## src/rtl/uart_pkg.sv

```systemverilog
// Shared UART definitions: receiver state encoding and the frame-format
// constants agreed with the 8N1 transmitter.
package uart_pkg;

  typedef enum logic [1:0] {
    IDLE,
    START,
    DATA,
    STOP
  } uart_state_e;

  localparam int unsigned DATA_BITS = 8;
  localparam logic        START_BIT = 1'b0;
  localparam logic        STOP_BIT  = 1'b1;

endpackage

```

## src/rtl/uart_rx_sync.sv

```systemverilog
// Two-flop synchronizer for the asynchronous serial line; both stages reset
// to 1 so an idle (high) line is assumed while in reset.
module uart_rx_sync (
  input  logic uart_clk_tx,
  input  logic RST_n,
  input  logic async_in,
  output logic sync_out
);

  logic meta_q, meta_d;
  logic sync_q, sync_d;

  always_comb begin
    meta_d = async_in;
    sync_d = meta_q;
  end

  always_ff @(posedge uart_clk_tx) begin
    if (!RST_n) begin
      meta_q <= 1'b1;
      sync_q <= 1'b1;
    end else begin
      meta_q <= meta_d;
      sync_q <= sync_d;
    end
  end

  assign sync_out = sync_q;

endmodule

```

## src/rtl/uart_rx.sv

```systemverilog
// Oversampling UART receiver: detects a start bit, samples each bit at its
// middle and hands the word to a valid/ready holding register.
module uart_rx
  import uart_pkg::*;
#(
  parameter int unsigned DATA_BITS  = uart_pkg::DATA_BITS,
  parameter int unsigned OVERSAMPLE = 16,
  parameter bit          MSB_FIRST  = 1'b1,
  parameter logic        STOP_BIT   = uart_pkg::STOP_BIT,
  parameter logic        START_BIT  = uart_pkg::START_BIT
) (
  input  logic                 uart_clk_tx,
  input  logic                 RST_n,
  input  logic                 uart_rx_data,
  output logic [DATA_BITS-1:0] rx_data,
  output logic                 rx_valid,
  input  logic                 rx_ready,
  output logic                 rx_busy,
  output logic                 frame_err,
  output logic                 overrun
);

  localparam int unsigned SCW = $clog2(OVERSAMPLE);
  localparam int unsigned BCW = $clog2(DATA_BITS + 1);

  localparam logic [SCW-1:0] HALF_LAST = SCW'(OVERSAMPLE / 2 - 1);
  localparam logic [SCW-1:0] BIT_LAST  = SCW'(OVERSAMPLE - 1);
  localparam logic [BCW-1:0] LAST_DATA = BCW'(DATA_BITS - 1);

  logic rx_s;

  uart_state_e          state_q, state_d;
  logic [SCW-1:0]       samp_cnt_q, samp_cnt_d;
  logic [BCW-1:0]       bit_cnt_q, bit_cnt_d;
  logic [DATA_BITS-1:0] shift_q, shift_d;
  logic [DATA_BITS-1:0] rx_data_q, rx_data_d;
  logic                 rx_valid_q, rx_valid_d;
  logic                 frame_err_q, frame_err_d;
  logic                 overrun_q, overrun_d;

  uart_rx_sync u_sync (
    .uart_clk_tx (uart_clk_tx),
    .RST_n       (RST_n),
    .async_in    (uart_rx_data),
    .sync_out    (rx_s)
  );

  always_comb begin
    state_d     = state_q;
    samp_cnt_d  = samp_cnt_q;
    bit_cnt_d   = bit_cnt_q;
    shift_d     = shift_q;
    rx_data_d   = rx_data_q;
    rx_valid_d  = rx_valid_q;
    frame_err_d = 1'b0;
    overrun_d   = overrun_q;

    if (rx_valid_q && rx_ready) begin
      rx_valid_d = 1'b0;
      overrun_d  = 1'b0;
    end

    case (state_q)
      IDLE: begin
        if (rx_s == START_BIT) begin
          state_d    = START;
          samp_cnt_d = '0;
        end
      end

      START: begin
        if (samp_cnt_q == HALF_LAST) begin
          samp_cnt_d = '0;
          bit_cnt_d  = '0;
          state_d    = (rx_s == START_BIT) ? DATA : IDLE;
        end else begin
          samp_cnt_d = samp_cnt_q + 1'b1;
        end
      end

      DATA: begin
        if (samp_cnt_q == BIT_LAST) begin
          samp_cnt_d = '0;
          bit_cnt_d  = bit_cnt_q + 1'b1;
          if (MSB_FIRST) begin
            shift_d = {shift_q[DATA_BITS-2:0], rx_s};
          end else begin
            shift_d = {rx_s, shift_q[DATA_BITS-1:1]};
          end
          if (bit_cnt_q == LAST_DATA) begin
            state_d = STOP;
          end
        end else begin
          samp_cnt_d = samp_cnt_q + 1'b1;
        end
      end

      STOP: begin
        if (samp_cnt_q == BIT_LAST) begin
          samp_cnt_d = '0;
          bit_cnt_d  = '0;
          state_d    = IDLE;
          // A good word only overwrites the holding register if it is free
          // or being drained this very cycle; otherwise it is dropped.
          if (rx_s == STOP_BIT) begin
            if (!rx_valid_q || rx_ready) begin
              rx_data_d  = shift_q;
              rx_valid_d = 1'b1;
            end else begin
              overrun_d = 1'b1;
            end
          end else begin
            frame_err_d = 1'b1;
          end
        end else begin
          samp_cnt_d = samp_cnt_q + 1'b1;
        end
      end

      default: state_d = IDLE;
    endcase
  end

  always_ff @(posedge uart_clk_tx) begin
    if (!RST_n) begin
      state_q     <= IDLE;
      samp_cnt_q  <= '0;
      bit_cnt_q   <= '0;
      shift_q     <= '0;
      rx_data_q   <= '0;
      rx_valid_q  <= 1'b0;
      frame_err_q <= 1'b0;
      overrun_q   <= 1'b0;
    end else begin
      state_q     <= state_d;
      samp_cnt_q  <= samp_cnt_d;
      bit_cnt_q   <= bit_cnt_d;
      shift_q     <= shift_d;
      rx_data_q   <= rx_data_d;
      rx_valid_q  <= rx_valid_d;
      frame_err_q <= frame_err_d;
      overrun_q   <= overrun_d;
    end
  end

  assign rx_data   = rx_data_q;
  assign rx_valid  = rx_valid_q;
  assign rx_busy   = (state_q != IDLE);
  assign frame_err = frame_err_q;
  assign overrun   = overrun_q;

endmodule
```

## config.mk

```make
export PLATFORM = asap7
export DESIGN_NAME = uart_rx
export DESIGN_NICKNAME = d
export VERILOG_FILES = /design/src/rtl/uart_pkg.sv /design/src/rtl/uart_rx_sync.sv /design/src/rtl/uart_rx.sv
export SDC_FILE = /design/constraint.sdc
export NUM_CORES = 1
export LEC_CHECK = 0
export BUFFER_PORTS_ARGS = -buffer_cell BUFx2_ASAP7_75t_R
export CORE_UTILIZATION = 40
export CORNER = BC
export DETAILED_ROUTE_END_ITERATION = 16
export PLACE_DENSITY = 0.7
export SYNTH_ARGS = -nofsm -noshare
export SYNTH_HDL_FRONTEND = slang
export SYNTH_SLANG_ARGS = --single-unit
```

## constraint.sdc

```tcl
# times in ps, capacitances in fF
create_clock -name uart_clk_tx -period 210 [get_ports uart_clk_tx]
set_input_delay 21 -clock uart_clk_tx [delete_from_list [all_inputs] [get_ports uart_clk_tx]]
set_output_delay 21 -clock uart_clk_tx [all_outputs]
set_load 1 [all_outputs]
```

==> results of run 1 <==
[power by group through the flow]
stage,logic (mW),registers [mW],clock network (mW)
floorplan,0.0141,0.233,0
global placement,0.0173,0.233,0
detailed placement,0.0176,0.233,0
CTS,0.0184,0.224,0.153
global route,0.0193,0.224,0.160
finish,0.0184,0.224,0.150
[sequential cells by signal (all words and copies together), names as in the netlist]
| signal | flops |
|---|---|
| samp_cnt_q | 4 |
| rx_data | 8 |
| state_q | 2 |
| u_sync.meta_q | 1 |
| shift_q | 8 |
| u_sync.sync_out | 1 |
| rx_valid | 1 |
| bit_cnt_q | 4 |
| frame_err | 1 |
| overrun | 1 |
[cells in the mapped netlist (2+ instances only)]
library cell   n  area share
OR4x1          5       0.025
BUFx6f         2       0.014
OA211x2       17       0.096
OAI21x1        4       0.023
OR2x2          3       0.013
BUFx2          5       0.018
BUFx3          2      0.0085
INVx1         29       0.061
AND3x1         5       0.021
OA21x2         9       0.044
OR5x1          2       0.011
OR3x1          3       0.013
AO21x1         3       0.013
DFFHQNx1      31        0.44
NAND2x1       23       0.097
NOR2x1         4       0.017
AOI21x1        3       0.017
[worst paths after layout]
| kind | from | end | cells past startpoint |
|---|---|---|---|
| min reg2reg | u_sync.meta_q | u_sync.sync_out | 1 |
| min | rx_ready | overrun | 3 |
| max | samp_cnt_q[1] | rx_data[5] | 5 |
| max reg2reg | samp_cnt_q[1] | rx_data[5] | 5 |
[layer usage]
| metal | GRT usage | share of wire | vias up |
|---|---|---|---|
| M6 | 0 | 0 | 0 |
| M2 | 0.113 | 0.45 | 674 |
| M4 | 0.0211 | 0.058 | 13 |
| M5 | 0.0210 | 0.029 | 0 |
| M3 | 0.0868 | 0.46 | 59 |
| M7 | 0 | 0 | - |
| M1 | - | - | 573 |
[critical path: stages (launching register included)]
cell and delay (ps):
DFFHQNx1 51, OR5x1 45, OR4x1 29, BUFx3 25, NAND2x1 12, OA211x2 20
[cell type report]
| class | count | share of cell area |
|---|---|---|
| Sequential cell | 31 | 0.381 |
| Timing Repair Buffer | 26 | 0.0854 |
| Clock buffer | 7 | 0.0301 |
| Inverter | 29 | 0.0535 |
| Tap cell | 52 | 0.0639 |
| Multi-Input combinational cell | 89 | 0.386 |
[cells in the final DEF, fill, tap and decap left out]
cell type / synthesis / layout
OR4x1: 5 / 5
AND2x2: 1 / 1
AOI22x1: 1 / 1
AOI211x1: 1 / 1
NOR2x1: 4 / 4
NAND2x1: 23 / 23
AO21x1: 3 / 3
AO32x1: 1 / 1
BUFx4f: 1 / 1
OR2x2: 3 / 3
AO221x1: 1 / 1
OR3x1: 3 / 3
OA211x2: 17 / 17
AOI21x1: 3 / 3
BUFx2: 5 / 22
OA21x2: 9 / 9
BUFx3: 2 / 9
BUFx12: 0 / 1
AND3x1: 5 / 5
OR5x1: 2 / 2
DFFHQNx1: 31 / 31
OAI21x1: 4 / 4
AND5x1: 1 / 1
NOR3x1: 1 / 1
INVx1: 29 / 29
XNOR2x2: 1 / 1
[kinds of logic after synthesis]
logic type | synth area share
XOR/XNOR | 0.00776
flip-flops | 0.437
AO/OA/AOI/OAI | 0.221
buffers and inverters | 0.120
AND/OR/NAND/NOR | 0.214
==> metrics.txt, run 1 <==
status=finished, final reports clean; Worst-Margin Slew=between 50 and 60 ps; R2R setup slack=19 ps; PD cells=around 17000 nW/µm²; htree depth=2; asr flop ratio synth=0; TritonCTS Buffers=5; Seq/Total Area, Yosys=0.437; Diodes inserted=0; period utilization=0.910; CTS tree=done; I/O Buffers=15; Sink Count=31; Worst Clk Skew=between 2 and 2.5 ps; CP Class=flip-flop to flip-flop; Starting Density=0.413; combinational cell fraction of total power=0.047; post-route ant nets=0; Sw Pwr=0.0867 mW; core area=between 50 and 60 µm²; vias in the first global route=about 1200; first-pass GRT wire length=about 540 µm; Area after DPL=around 23 µm²; Setup crit start kind=flip-flop; clock root buffer master=BUFx2; Clock transition at path regs=between 20 and 25 ps; # resized after CTS=0; Yosys cell types=27; average size of a mapped cell=0.129 µm²; WP data arrival=between 200 and 250 ps; hold_ws=approximately 6.6 ps; DR vias=1319; filler cell count=259; Final Util=0.474; Synth Instances=160; CTS Buffer Depth=2; total congestion overflow=0; multi-input logic area=approximately 9.2 µm²; Critical Path RT=about 240 ps; Leak Pwr=14.9 nW; fin worst setup slack=roughly 19 ps; unrepaired setup endpoints after global routing=no; Die X=slightly above 9 µm; Slew headroom=0.839; DRT Pass-1 Iters=3; # placed instances=approximately 230; max cap viols=0; largest net degree at the start of global routing=29; FP Rows=26; Final HPWL DP=around 220 µm; final setup vio count=0; nets=around 190; Netlist Area Pre-Place=20.7 µm²; worst slack at placement=~18 ps; clock share of power=0.382; Post-CTS Hold Buffers=2; post-route insts no fill=234; Layout area overhead=14.7%; GPL Wtd Cong=roughly 0.5; Fmax=5230 MHz; IO Count=16; syn_nets=around 160; Tmin final=between 150 and 200 ps; DRC violations left=0; sequential cell area=approximately 9.0 µm²; share of cells above drive strength 1=0.352; total design power=approximately 0.4 mW; M4 wire length=18 µm; DRT M2 WL=about 140 µm; die area=84.4 µm²; postcts setup bufs=0; worst skew pair latency=between 30 and 40 ps; #FFs+latches synth=31; M3 Routed Length=144 µm; VDD IR max=between 0.002 and 0.003 V; Hold Crit Class=input pin to flip-flop; wire length per cell=approximately 1.3 µm; Switching Share=0.221; Vias/cell=5.64; Ys Warns=1; final hold viol count=0; CP max FO=16; GRT Util Overall=0.0493; initial drt markers=45; Routed WL=approximately 310 µm; Die Ht=9.19 µm; Main synth FF type=DFFHQNx1; sequential share of power=0.571; Fin Setup TNS=0 ps; max-slew violation count=0; critical path endpoint category=flip-flop; design area=around 24 µm²; internal power=0.306 mW
No activity file was read; power rests on OpenSTA's default activity.
==> run 2: changes to the inputs <==
--- a/config.mk
+++ b/config.mk
@@ -5,7 +5,7 @@
 export SDC_FILE = /design/constraint.sdc
 export NUM_CORES = 1
 export LEC_CHECK = 0
-export BUFFER_PORTS_ARGS = -buffer_cell BUFx2_ASAP7_75t_R
+export BUFFER_PORTS_ARGS = -buffer_cell BUFx4_ASAP7_75t_R
 export CORE_UTILIZATION = 40
 export CORNER = BC
 export DETAILED_ROUTE_END_ITERATION = 16
==> metrics.txt, run 2 (synthesis gave the netlist of run 1 again) <==
Switching Share=0.230 (+0.00899); CP top delay family=simple AND/OR/NAND/NOR gates; worst-path cell chain=OR5x1 -> OR4x1 -> BUFx3 -> NAND2x1 -> OA211x2; max cap viols=0 (unchanged); IO Count=16 (unchanged); PD cells=16600 nW/µm² (+0.34%); Clock transition at path regs=22 ps (about the same); Die X=9.19 µm (unchanged); Worst Clk Skew=2.58 ps (+0.246 ps); GPL Wtd Cong=0.489 (-1.1%); CP Class=flip-flop to flip-flop; vias in the first global route=1341 (+7.4%); total design power=0.401 mW (+2.1%); buffer and inverter count on the worst path=1 (unchanged); die area=84.4 µm² (unchanged); Layout area overhead=16.8%; clock root buffer master=BUFx2; Routed WL=317 µm (+2.3%); sequential share of power=0.559 (-0.012); Leak Pwr=15.5 nW (+3.6%); Starting Density=0.413 (unchanged); GRT M3 Usage=0.0964 (+0.00957); wire length per cell=1.35 µm (+2.3%); CTS Buffer Depth=2 (unchanged); core area=50.0 µm² (unchanged); Sink Count=31 (unchanged); largest net degree at the start of global routing=30 (+3.4%); Vias/cell=5.77 (+2.4%); FP Rows=26 (unchanged); DR vias=1350 (+2.4%); status=finished, final reports clean; post-route ant nets=0 (unchanged); M2 usage in global routing=0.103 (-0.00996); CP peak stage delay=51 ps (about the same); WP data arrival=221 ps (about the same); CP max FO=16 (unchanged); Fin Setup TNS=0 ps (unchanged); VDD IR max=0.00368 V (+25%); DRT Pass-1 Iters=3 (unchanged); Diodes inserted=0 (unchanged); first-pass GRT wire length=545 µm (+0.74%); CTS tree=done; commonest non-fill, non-tap cell in the layout=DFFHQNx1; GRT Util Overall=0.0495 (+0.000160); initial drt markers=25 (-44%); Tmin final=191 ps (-0.485 ps); htree depth=2 (unchanged); I/O Buffers=15 (unchanged); clock share of power=0.395 (+0.013); Die Ht=9.19 µm (unchanged); slowest cell on the critical path=DFFHQNx1; total congestion overflow=0 (unchanged); GR peak layer=M2; Critical Path RT=240 ps (about the same); Final HPWL DP=230 µm (+4.5%); combinational cell fraction of total power=0.047 (about the same); critical path endpoint category=flip-flop; worst skew pair latency=37 ps (about the same); max-slew violation count=0 (unchanged); Fmax=5250 MHz (+0.25%); share of cells above drive strength 1=0.352 (unchanged); Hold Crit Class=input pin to flip-flop; Slew headroom=0.856 (+0.0167); final setup vio count=0 (unchanged); Setup crit start kind=flip-flop; TritonCTS Buffers=5 (unchanged); Sw Pwr=0.0922 mW (+6.3%); Worst-Margin Slew=46.2 ps (-5.33 ps); final hold viol count=0 (unchanged); nets=185 (-0.54%); most frequent cells in the layout=31 x DFFHQNx1, 29 x INVx1, 23 x NAND2x1; DRC violations left=0 (unchanged); M4 usage=0.0201 (-0.000958); unrepaired setup endpoints after global routing=no; internal power=0.308 mW (+0.95%); period utilization=0.908 (-0.00231)
-- run 2: cell count changes in the layout (fill, tap and decap cells not counted) --
cell and change:
INVx3 +1, BUFx3 -1, BUFx2 -15, BUFx4 +15
-- run 2: worst paths after layout --
| kind | start | endpoint | slack (ps) | cells past startpoint |
|---|---|---|---|---|
| max reg2reg | samp_cnt_q[1] | rx_data[5] | 19 | 5 |
| min reg2reg | u_sync.meta_q | u_sync.sync_out | 31 | 1 |
| max | samp_cnt_q[1] | rx_data[5] | 19 | 5 |
| min | RST_n | u_sync.sync_out | 7 | 2 |
-- run 2: stage by stage --
stage | hold WS [ps] | util | area, µm² | setup slack [ps] | std cells
final | 6.99 | 0.483 | 24.1 | 19.4 | 234
after CTS | 0.527 | 0.481 | 24.1 | 20.9 | 233
after global routing | 5.00 | 0.483 | 24.1 | 16.6 | 234
after floorplan | 21.9 | - | 20.7 | 11.4 | 160
after global placement | 30.5 | 0.464 | 23.2 | 21.4 | 224
after detailed placement | 30.9 | 0.464 | 23.2 | 19.5 | 224
-- run 2: area by class of cell --
type,instances,area [µm²]
clock buffer,7,0.714
fill,249,25.9
multi-input combinational,89,9.16
clock inverter,1,0.0729
tap,52,1.52
timing repair buffer,25,2.38
inverter,29,1.27
sequential,31,9.04
-- run 2: routing by layer --
metal / up-vias / wire length, µm
M1: 572 / -
M2: 704 / 132
M3: 61 / 153
M4: 13 / 20
M5: 0 / 10
M6: 0 / 0
M7: - / 0
-- run 2: repair_timing --
action | CTS | global route
hold buffers | 1 | 1
setup buffers | 0 | 0
endpoints found under the hold margin | 1 | 1
gates resized for setup | 0 | 0
setup endpoints to repair | 0 | 0
-- run 2: worst register-to-register path, stage by stage, from the launching register on --
cell and delay [ps]:
DFFHQNx1 51, OR5x1 45, OR4x1 29, BUFx3 24, NAND2x1 14, OA211x2 20
-- run 2: power by group through the flow --
stage | sequential, mW | clock [mW] | combinational (mW)
finish | 0.224 | 0.158 | 0.0188
floorplan | 0.233 | 0 | 0.0141
global route | 0.224 | 0.166 | 0.0197
detailed placement | 0.233 | 0 | 0.0179
global placement | 0.233 | 0 | 0.0178
CTS | 0.224 | 0.159 | 0.0184
==> run 3: changes to the inputs <==
--- a/config.mk
+++ b/config.mk
@@ -5,11 +5,11 @@
 export SDC_FILE = /design/constraint.sdc
 export NUM_CORES = 1
 export LEC_CHECK = 0
-export BUFFER_PORTS_ARGS = -buffer_cell BUFx4_ASAP7_75t_R
 export CORE_UTILIZATION = 40
 export CORNER = BC
 export DETAILED_ROUTE_END_ITERATION = 16
-export PLACE_DENSITY = 0.7
+export DONT_BUFFER_PORTS = 1
+export PLACE_DENSITY = 0.67
 export SYNTH_ARGS = -nofsm -noshare
 export SYNTH_HDL_FRONTEND = slang
 export SYNTH_SLANG_ARGS = --single-unit
==> metrics.txt, run 3 (synthesis gave the netlist of run 1 again) <==
status=finished, final reports clean; FP Rows=26 (unchanged); TritonCTS Buffers=5 (unchanged); Fin Setup TNS=0 ps (unchanged); clock root buffer master=BUFx2; # resized after CTS=0 (unchanged); Worst-Margin Slew=66.4 ps (+20.2 ps); PD cells=17100 nW/µm² (+3.3%); max cap viols=0 (unchanged); hold_ws=6.91 ps (-0.0812 ps); critical path endpoint category=flip-flop; DR vias=1338 (-0.89%); Vias/cell=6.03 (+4.5%); multi-input logic area=9.16 µm² (unchanged); Hold Crit Class=input pin to flip-flop; VDD IR max=0.00271 V (-26%); CTS tree=done; slowest cell on the critical path=DFFHQNx1; IO Count=16 (unchanged); vias in the first global route=1242 (-7.4%); internal power=0.305 mW (-1.2%); Critical Path RT=239 ps (about the same); Die X=9.19 µm (unchanged); Fmax=5220 MHz (-0.44%); GPL Wtd Cong=0.485 (-0.84%); postcts setup bufs=0 (unchanged); # placed instances=209 (-6.7%); worst-path cell chain=OR5x1 -> OR4x1 -> BUFx3 -> NAND2x1 -> OA211x2; filler cell count=252 (+1.2%); worst skew pair latency=37 ps (about the same); Slew headroom=0.792 (-0.0631); post-route insts no fill=222 (-5.1%); Sink Count=31 (unchanged); share of cells above drive strength 1=0.306 (-0.0458); max-slew violation count=0 (unchanged); DRT Pass-1 Iters=4 (+1); wire length per cell=1.40 µm (+3.1%); commonest non-fill, non-tap cell in the layout=DFFHQNx1; I/O Buffers=0 (-15); Switching Share=0.221 (-0.00865); CP peak stage delay=51 ps (about the same); Leak Pwr=14.1 nW (-8.6%); Tmin final=191 ps (+0.835 ps); WP data arrival=220 ps (about the same); initial drt markers=27 (+8.0%); final setup vio count=0 (unchanged); htree depth=2 (unchanged); final hold viol count=0 (unchanged); Routed WL=310 µm (-2.2%); Diodes inserted=0 (unchanged); sequential share of power=0.572 (+0.013); CTS Buffer Depth=2 (unchanged); period utilization=0.912 (+0.00397); Worst Clk Skew=3.05 ps (+0.471 ps); Setup crit start kind=flip-flop; total design power=0.392 mW (-2.3%); core area=50.0 µm² (unchanged); Final Util=0.456 (-0.0262); Final HPWL DP=221 µm (-3.9%); most frequent cells in the layout=31 x DFFHQNx1, 29 x INVx1, 23 x NAND2x1; total congestion overflow=0 (unchanged); CP max FO=16 (unchanged); sequential cell area=9.04 µm² (unchanged); Clock transition at path regs=21 ps (about the same); first-pass GRT wire length=521 µm (-4.4%); largest net degree at the start of global routing=29 (-3.3%); Starting Density=0.413 (unchanged); DRC violations left=0 (unchanged); clock share of power=0.384 (-0.011); GRT Util Overall=0.0473 (-0.00212); combinational cell fraction of total power=0.045 (-0.002); Layout area overhead=10.4%; post-route ant nets=0 (unchanged); nets=174 (-5.9%); Sw Pwr=0.0867 mW (-6.0%); die area=84.4 µm² (unchanged); unrepaired setup endpoints after global routing=no; Die Ht=9.19 µm (unchanged); CP Class=flip-flop to flip-flop
## run 3: changes by cell type in the layout (fill, tap and decap cells not counted), sizes merged
| cell | before | now |
|---|---|---|
| BUF | 32 | 21 |
| INV | 30 | 29 |
## run 3: routing by layer
metal	up-vias	part of all wire	wire (µm)	GRT usage
M7	-	0	0	0
M2	714	0.43	133	0.107
M1	549	-	-	-
M6	0	0	0	0
M4	18	0.077	24	0.0206
M3	57	0.46	144	0.0872
M5	0	0.029	9	0.0170
## run 3: path summary, 6_finish.rpt
kind	from	end	slack [ps]	cells after the start
max reg2reg	samp_cnt_q[1]	rx_data[5]	19	5
min reg2reg	u_sync.meta_q	u_sync.sync_out	28	1
min	rx_ready	overrun	7	3
max	samp_cnt_q[1]	rx_data[5]	19	5
## run 3: area by class of cell
type                    count  area share
multi-input cells          89       0.401
flip-flops and latches     31       0.396
well taps                  52      0.0664
inverters                  29      0.0556
repair buffers             14      0.0498
clock buffers               7      0.0313
## run 3: power groups by stage
stage | Sequential, mW | Combinational (mW) | Clock, mW
CTS | 0.224 | 0.0175 | 0.152
floorplan | 0.233 | 0.0141 | 0
finish | 0.224 | 0.0175 | 0.150
detailed placement | 0.233 | 0.0124 | 0
global placement | 0.233 | 0.0123 | 0
global route | 0.224 | 0.0183 | 0.158
## run 3: worst max-delay path: cells and delay by family (launching register included)
family / cells / cell delay (ps)
and+or+nand+nor: 3 / 85
AOI/OAI and AO/OA: 1 / 20
DFF: 1 / 51
buffers and inverters: 1 / 24
## run 3: what timing repair did
action,CTS,global route
endpoints found under the hold margin,30,0
setup endpoints to repair,0,0
hold buffers,6,0
## run 3: through the flow
stage | instance area, µm² | setup slack (ps)
global route | 22.8 | 15.2
global placement | 21.7 | 20.9
CTS | 22.8 | 21.4
floorplan | 20.7 | 11.4
finish | 22.8 | 18.6
detailed placement | 21.7 | 19.2
